<file path="src/rtl/hadamard_pkg.sv">
// Shared constants and state encoding for the 4-point Hadamard input framer and output collector.
package hadamard_pkg;

    localparam int unsigned HAD_DATA_W = 9;
    localparam int unsigned VEC_LEN    = 4;
    localparam int unsigned SLOT_W     = 2;
    localparam int unsigned CNT_W      = 8;

    typedef enum logic [1:0] {
        ST_IDLE = 2'd0,
        ST_HOLD = 2'd1,
        ST_WAIT = 2'd2
    } frame_state_e;

endpackage

</file>
<file path="src/rtl/hold_timer.sv">
// Down-counter holding a vector for a fixed number of cycles; loads on demand, stops at zero.
module hold_timer
    import hadamard_pkg::*;
#(
    parameter int unsigned W = CNT_W
) (
    input  logic         clk,
    input  logic         rst,
    input  logic         load,
    input  logic [W-1:0] value,
    output logic         zero
);

    logic [W-1:0] cnt_q, cnt_d;

    always_comb begin
        cnt_d = cnt_q;
        if (load) begin
            cnt_d = value;
        end else if (cnt_q != '0) begin
            cnt_d = cnt_q - W'(1);
        end
    end

    always_ff @(posedge clk) begin
        if (rst) begin
            cnt_q <= '0;
        end else begin
            cnt_q <= cnt_d;
        end
    end

    assign zero = (cnt_q == '0);

endmodule

</file>
<file path="src/rtl/hadamard4pt_input_framer.sv">
// Collects serial samples into 4-point vectors and holds each on x0..x3 for at least HOLD_CYCLES cycles.
module hadamard4pt_input_framer
    import hadamard_pkg::*;
#(
    parameter int unsigned DATA_W      = HAD_DATA_W,
    parameter int unsigned HOLD_CYCLES = 10
) (
    input  logic                     clk,
    input  logic                     rst,
    input  logic                     s_valid,
    input  logic signed [DATA_W-1:0] s_data,
    output logic                     s_ready,
    output logic signed [DATA_W-1:0] x0,
    output logic signed [DATA_W-1:0] x1,
    output logic signed [DATA_W-1:0] x2,
    output logic signed [DATA_W-1:0] x3,
    output logic                     start,
    output logic                     busy
);

    frame_state_e                        state_q, state_d;
    logic [VEC_LEN-1:0][DATA_W-1:0]      slot_q, slot_d;
    logic [VEC_LEN-1:0][DATA_W-1:0]      vec_q, vec_d;
    logic [SLOT_W-1:0]                   idx_q, idx_d;
    logic                                full_q, full_d;
    logic                                start_q;
    logic                                transfer_c;
    logic                                accept_c;
    logic                                tmr_zero;

    hold_timer #(.W(CNT_W)) u_hold_timer (
        .clk   (clk),
        .rst   (rst),
        .load  (transfer_c),
        .value (CNT_W'(HOLD_CYCLES - 1)),
        .zero  (tmr_zero)
    );

    // Next state and transfer decision; depends only on registered state, never on s_valid.
    always_comb begin
        state_d    = state_q;
        transfer_c = 1'b0;
        case (state_q)
            ST_IDLE, ST_WAIT: begin
                if (full_q) begin
                    transfer_c = 1'b1;
                    state_d    = ST_HOLD;
                end
            end
            ST_HOLD: begin
                if (tmr_zero) begin
                    if (full_q) begin
                        transfer_c = 1'b1;
                    end else begin
                        state_d = ST_WAIT;
                    end
                end
            end
            default: state_d = ST_IDLE;
        endcase
    end

    assign s_ready  = !rst && (!full_q || transfer_c);
    assign accept_c = s_valid && s_ready;

    // Collector: a transfer empties it first, so a same-cycle accept lands in slot 0.
    always_comb begin
        slot_d = slot_q;
        idx_d  = idx_q;
        full_d = full_q;
        vec_d  = vec_q;
        if (transfer_c) begin
            vec_d  = slot_q;
            full_d = 1'b0;
            idx_d  = '0;
        end
        if (accept_c) begin
            slot_d[idx_d] = s_data;
            full_d        = (idx_d == SLOT_W'(VEC_LEN - 1));
            idx_d         = idx_d + SLOT_W'(1);
        end
    end

    always_ff @(posedge clk) begin
        if (rst) begin
            state_q <= ST_IDLE;
            slot_q  <= '0;
            vec_q   <= '0;
            idx_q   <= '0;
            full_q  <= 1'b0;
            start_q <= 1'b0;
        end else begin
            state_q <= state_d;
            slot_q  <= slot_d;
            vec_q   <= vec_d;
            idx_q   <= idx_d;
            full_q  <= full_d;
            start_q <= transfer_c;
        end
    end

    assign x0    = vec_q[0];
    assign x1    = vec_q[1];
    assign x2    = vec_q[2];
    assign x3    = vec_q[3];
    assign start = start_q;
    assign busy  = (state_q == ST_HOLD);

endmodule

</file>
<file path="config.mk">
export PLATFORM = asap7
export DESIGN_NAME = hadamard4pt_input_framer
export DESIGN_NICKNAME = d
export VERILOG_FILES = /design/src/rtl/hadamard_pkg.sv /design/src/rtl/hold_timer.sv /design/src/rtl/hadamard4pt_input_framer.sv
export SDC_FILE = /design/constraint.sdc
export NUM_CORES = 1
export LEC_CHECK = 0
export ABC_AREA = 1
export BUFFER_PORTS_ARGS = -buffer_cell BUFx2_ASAP7_75t_R
export CORE_MARGIN = 1.2
export CORE_UTILIZATION = 30
export CORNER = BC
export DETAILED_ROUTE_END_ITERATION = 16
export SLEW_MARGIN = 30
export SYNTH_ARGS = -nofsm -noshare
export SYNTH_HDL_FRONTEND = slang
export SYNTH_SLANG_ARGS = --single-unit
</file>
<file path="constraint.sdc">
# times in ps, capacitances in fF
create_clock -name clk -period 444 [get_ports clk]
set_input_delay 66.6 -clock clk [delete_from_list [all_inputs] [get_ports clk]]
set_output_delay 66.6 -clock clk [all_outputs]
set_load 0.5 [all_outputs]
</file>
After elaboration in Yosys (flattened, before gate mapping)
Index checks and enable logic that the tools add are counted.
{"block": "classes", "addsub": 2, "mul": 0, "div_mod_pow": 0, "n_lt_le_gt_ge": 2, "n_eq_ne": 6, "n_shift": 0, "muxes": 16, "n_bitwise": 0, "reduce_logical": 14}
{"operator": "36-bit bitwise mux", "count": 1}
{"operator": "9-bit demux with 2-bit select", "count": 1}
{"operator": "2-bit 2-to-1 mux", "count": 5}
{"operator": "9-bit 2-to-1 mux", "count": 1}
{"operator": "8-bit zero test", "count": 1}
{"operator": "4-bit 2-to-1 mux", "count": 2}
{"operator": "8-bit nonzero test", "count": 1}
{"operator": "8-bit by 1-bit subtractor with 8-bit output, second input constant", "count": 1}
{"operator": "2-bit == test, second input constant", "count": 2}
{"operator": "1-bit 2-to-1 mux", "count": 4}
{"operator": "2-bit != test, second input constant", "count": 2}
{"operator": "2-bit case mux with 2 select lines", "count": 1}
{"operator": "2-bit nonzero test", "count": 2}
{"operator": "2-bit OR reduction", "count": 2}
{"operator": "1-bit logical AND", "count": 3}
{"operator": "2-bit by 3-bit < comparator with 1-bit output, second input constant", "count": 1}
{"operator": "3-bit AND reduction", "count": 1}
{"operator": "2-bit by 1-bit adder with 2-bit output, second input constant", "count": 1}
{"operator": "2-bit by 1-bit == test with 1-bit output, second input constant", "count": 1}
{"operator": "2-bit by 1-bit >= comparator with 1-bit output, second input constant", "count": 1}
{"operator": "1-bit zero test", "count": 2}
{"operator": "2-bit zero test", "count": 1}
{"operator": "2-bit by 1-bit != test with 1-bit output, second input constant", "count": 1}
{"operator": "1-bit case mux with 2 select lines", "count": 1}
{"operator": "1-bit logical OR", "count": 1}
{"block": "word_totals", "ff_bits": 86, "latch_bits": 0, "ram_bits": 0, "romBits": 0, "input_bits": 12, "output_inout_bits": 39, "elab_cells": 54, "memories": 0}

Depth between registers and ports, before layout
{"block": "logic_depth", "ltp_word": 9, "ltp_mapped": 10, "depth_no_buf": 8}

Modules after synthesis
A second synthesis with hierarchy kept.
{"block": "unflattened", "hier_cells": 478, "hier_area_um2": 62.825}
{"mod": "hadamard4pt_input_framer", "n_inst": 1, "cells_per_inst": 409, "area_per_inst_um2": 54.296, "seq_area_each_um2": 22.745}
{"mod": "hold_timer", "n_inst": 1, "cells_per_inst": 69, "area_per_inst_um2": 8.529, "seq_area_each_um2": 2.333}

Least setup slack after synthesis
No wires, ideal clock.
{"block": "synth_path", "path_type": "register -> register", "start": "reg u_hold_timer.cnt_q[0]", "end": "reg slot_q[10] (netlist name)", "setup_time_ps": 11.6, "t_arrival_ps": 200.4, "required_time_ps": 432.4, "setup_slack_ps": 232.0, "stages_incl_launch_ff": 11, "path_buffers": 2, "synth_period_minus_slack_ps": 212.0, "path_cell_list": "DFFHQNx1 -> NAND2x2 -> NOR2x2 -> NAND2x2 -> AOI21x1 -> NAND2x1 -> AOI21x1 -> BUFx6f -> BUFx12f -> NAND3x1 -> AOI21x1"}
{"block": "synth_via", "elab_chain_len": 9, "elab_cells_between_ends": 13, "classes_between": "2 x order compare; 6 x mux; 5 x reduce/logical"}
{"element": "start, declared", "line": "hold_timer.sv:14", "source": "logic [W-1:0] cnt_q, cnt_d;"}
{"element": "start signal, assigned", "line": "hold_timer.sv:29", "source": "cnt_q <= cnt_d;"}
{"element": "8-bit zero test *", "line": "hold_timer.sv:33", "source": "assign zero = (cnt_q == '0);"}
{"element": "1-bit 2-to-1 mux *", "line": "hadamard4pt_input_framer.sv:51", "source": "if (tmr_zero) begin"}
{"element": "1-bit case mux with 2 select lines *", "line": "hadamard4pt_input_framer.sv:43", "source": "case (state_q)"}
{"element": "2-bit 2-to-1 mux", "line": "hadamard4pt_input_framer.sv:72", "source": "if (transfer_c) begin"}
{"element": "2-bit by 3-bit < comparator with 1-bit output (implied by the code) or 2-bit by 1-bit >= comparator with 1-bit output (tied branches)", "line": "hadamard4pt_input_framer.sv:78", "source": "slot_d[idx_d] = s_data;"}
{"element": "1-bit logical AND (implied by the code)", "line": "hadamard4pt_input_framer.sv:78"}
{"element": "9-bit 2-to-1 mux (implied by the code)", "line": "hadamard4pt_input_framer.sv:78"}
{"element": "9-bit demux with 2-bit select", "line": "hadamard4pt_input_framer.sv:78"}
{"element": "36-bit bitwise mux", "line": "hadamard4pt_input_framer.sv:78"}
{"element": "end signal, assigned", "line": "hadamard4pt_input_framer.sv:94", "source": "slot_q <= slot_d;"}
{"element": "end, declared", "line": "hadamard4pt_input_framer.sv:22", "source": "logic [VEC_LEN-1:0][DATA_W-1:0] slot_q, slot_d;"}
Every way passes the cells marked *; elsewhere a longest branch is shown, timed or not.
A chain may end at the register's enable or synchronous reset.

Worst setup path in the final report
{"block": "layout_path", "start": "reg u_hold_timer.cnt_q[0]", "end": "out s_ready"}
{"block": "layout_via", "elab_chain_len": 5}
{"element": "8-bit zero test", "line": "hold_timer.sv:33"}
{"element": "1-bit 2-to-1 mux", "line": "hadamard4pt_input_framer.sv:51"}
{"element": "1-bit case mux with 2 select lines", "line": "hadamard4pt_input_framer.sv:43"}
{"element": "1-bit logical OR", "line": "hadamard4pt_input_framer.sv:63", "source": "assign s_ready = !rst && (!full_q || transfer_c);"}
{"element": "1-bit logical AND", "line": "hadamard4pt_input_framer.sv:63"}
{"element": "end, declared", "line": "hadamard4pt_input_framer.sv:12", "source": "output logic s_ready,"}
Every way passes these cells.

==> results.sh <==
export IMPL_status="finished, final reports clean"
export IMPL_io_pins=51
export IMPL_crit_reg2reg_launch="u_hold_timer.cnt_q[0]"
export IMPL_worst_margin_slew_ps=181
export IMPL_timing_final_crit_period_ps=280
export IMPL_cts_hold_buffers=0
export IMPL_rrSetupSlack_ps=165
export IMPL_io_buffer_count=50
export IMPL_timing_max_transition_violations_final=0
export IMPL_postCtsSetupBuffers=0
export IMPL_synthMostInstantiatedCell="INVx1_ASAP7_75t_R"
export IMPL_synth_flop_cell="DFFHQNx1_ASAP7_75t_R"
export IMPL_route_vias_total=3306
export IMPL_chipWidth_um=16.1
export IMPL_use_m2=0.105
export IMPL_whs_endpoint="x1[8]"
export IMPL_yosys_area_top_type="DFFHQNx1_ASAP7_75t_R"
export IMPL_synth_nets=418
export IMPL_netlist_instances=406
export IMPL_rsz0062_at_grt="no"
export IMPL_holdPathStages=2
export IMPL_drt_pre_antenna_iters=4
export IMPL_via_count_of_the_first_global_routing_pass=3146
export IMPL_cts_num_sinks=86
export IMPL_path_cells="NAND2x2 > NOR2x2 > AOI21x1 > OAI21x1 > AND2x2 > BUFx2"
export IMPL_tns_ps=0
export IMPL_ir_worst_vdd_uv=2220
export IMPL_finalNetCount=449
export IMPL_timing_reg2reg_worst_path_depth=8
export IMPL_clock_tree_root_cell="BUFx4_ASAP7_75t_R"
export IMPL_worst_hold_path_type="flip-flop to flip-flop"
export IMPL_yosys_top_cells_area="DFFHQNx1_ASAP7_75t_R, NAND3x1_ASAP7_75t_R, AOI21x1_ASAP7_75t_R"
export IMPL_leakage_nw=36.0
export IMPL_detail_placement_hpwl_um=722
export IMPL_finalHoldViolCount=0
export IMPL_postRouteAntennaNets=0
export IMPL_holdCritStartpoint="slot_q[17]"
export IMPL_avgSynthCellArea_um2=0.140
export IMPL_cts_tree="done"
export IMPL_worst_endpoint_required_ps=377
export IMPL_synth_yosys_warnings=1
export IMPL_drt_drc_violations_left=0
export IMPL_timing_fmax_ghz=3.58
export IMPL_yosys_register_bits=86
export IMPL_global_route_wire_length_before_repair_um=1600
export IMPL_grt_start_max_net_pins=41
export IMPL_grt_m3_usage=0.0928
export IMPL_grt_most_used_layer="M2"
export IMPL_initial_detailed_routing_violation_count=85
export IMPL_worst_r2r_dst="slot_q[25]"
export IMPL_crit_slowest_cell="DFFHQNx1_ASAP7_75t_R"
export IMPL_final_layout_size_suffix_gt1_frac=0.192
export IMPL_start_kind="flip-flop"
export IMPL_viasPerCell=6.10
export IMPL_totalWireLength_um=985
export IMPL_num_fill_cells=856
export IMPL_wl_per_cell_um=1.82
export IMPL_cts_max_level=3
export IMPL_cts_repair_resized=0
export IMPL_numCtsBuffers=9
export IMPL_endpoint_kind="output pin"
export IMPL_final_setup_skew_ps=3.11
export IMPL_floorplan_die_area_um2=261
export IMPL_diodes=0
export IMPL_max_cap_violation_count=0
export IMPL_m4_track_utilization_from_global_routing=0.0226
export IMPL_cp_arrival_ps=213
export IMPL_slew_headroom=0.435
export IMPL_ys_seq_area_frac=0.442
export IMPL_finalSetupViolations=0
export IMPL_synth_async_sr_flop_share=0
export IMPL_finalHoldWorstSlack_ps=42.4
export IMPL_clock_latency_ps=48
export IMPL_cts_reportedPaths_clkPinSlew_ps=20
export IMPL_final_period_utilization=0.630
export IMPL_synth_largest_type_area_fraction=0.442
export IMPL_grt_ovfl_total=0
export IMPL_chipHeight_um=16.1
export IMPL_gpl_final_weighted_congestion=0.538
export IMPL_site_rows=50
export IMPL_power_density_cell_area_nw_per_um2=10300
export IMPL_floorplan_initialDensity=0.307
export IMPL_synthTopCellsByCount="INVx1_ASAP7_75t_R, DFFHQNx1_ASAP7_75t_R, AOI21x1_ASAP7_75t_R"
export IMPL_cts_buffer_depth=2
export IMPL_setup_worst_path_class="flip-flop to output pin"
export IMPL_grt_util_all_layers=0.0485
export IMPL_syn_cell_area_um2=56.7
export IMPL_area_growth_pct=9.85
export IMPL_delay_of_the_slowest_cell_on_the_worst_path_ps=49
export IMPL_core_region_area_um2=184
export IMPL_path_max_fanout=7
export IMPL_synth_distinct_cells=24
-- where the power goes --
group	internal, mW	leakage, nW	switching [mW]
logic	0.0558	20.6	0.0770
clock network	0.0850	1.32	0.0987
registers	0.315	14.1	0.0132
-- worst max path at each step --
stage,from,to,slack [ps],depth (start not counted)
6_report,u_hold_timer.cnt_q[0],s_ready,164,6
2_1_floorplan,u_hold_timer.cnt_q[0],slot_q[10],232,10
3_3_place_gp,u_hold_timer.cnt_q[0],slot_q[26],167,8
3_5_place_dp,u_hold_timer.cnt_q[0],slot_q[20],162,8
4_1_cts,u_hold_timer.cnt_q[0],s_ready,162,6
5_1_grt,u_hold_timer.cnt_q[0],slot_q[25],152,8
-- per-layer routing --
layer  vias up  wire length [um]
M7           -                 0
M2        1778               411
M1        1370                 -
M3         118               463
M5           0                39
M6           0                 0
M4          40                71
-- metrics by stage --
stage / setup slack [ps] / total power, mW / instances / area, um2 / util
floorplan: 232 / 0.465 / 406 / 56.7 / -
global placement: 167 / 0.470 / 526 / 60.6 / 0.328
detailed placement: 162 / 0.472 / 526 / 60.6 / 0.328
CTS: 162 / 0.648 / 542 / 62.3 / 0.338
global route: 152 / 0.662 / 542 / 62.3 / 0.338
finish: 164 / 0.644 / 542 / 62.3 / 0.338
-- placed cells by master (no fill, tap or decap), drive strengths merged, types with 8 or more instances in the layout --
| cell type | n |
|---|---|
| NAND2 | 10 |
| AOI21 | 43 |
| BUF | 67 |
| NAND3 | 37 |
| OAI21 | 40 |
| AND3 | 9 |
| AO22 | 36 |
| INV | 91 |
| NOR2 | 8 |
| DFFHQN | 86 |
-- cell families (layout without fill, tap and decap cells) --
group                  after synthesis  after routing  synth area share
AND/OR/NAND/NOR                     66             66             0.155
AO/OA/AOI/OAI                      127            127             0.268
XOR/XNOR                             5              5            0.0141
buffers and inverters              122            158             0.121
flip-flops                          86             86             0.442
-- worst max-delay path: cells and delay by family (launching register included) --
kind / cells / cell delay, ps
DFF: 1 / 49
AOI/OAI and AO/OA: 2 / 38
and+or+nand+nor: 3 / 63
buffers and inverters: 1 / 14
-- area by class of cell --
type | instances | area, um2 | share of cell area
Sequential cell | 86 | 25.1 | 0.403
Clock buffer | 14 | 1.57 | 0.0253
Timing Repair Buffer | 53 | 3.91 | 0.0627
Multi-Input combinational cell | 198 | 24.8 | 0.397
Inverter | 89 | 3.91 | 0.0627
Clock inverter | 2 | 0.146 | 0.00234
Tap cell | 100 | 2.92 | 0.0468
-- flip-flops by register name, indices dropped and copies added (netlist names) --
register and cells:
x2 9, idx_q 2, u_hold_timer.cnt_q 8, full_q 1, x3 9, x0 9, slot_q 36, state_q 2
start 1, x1 9
Power figures use the tool's default switching activity.
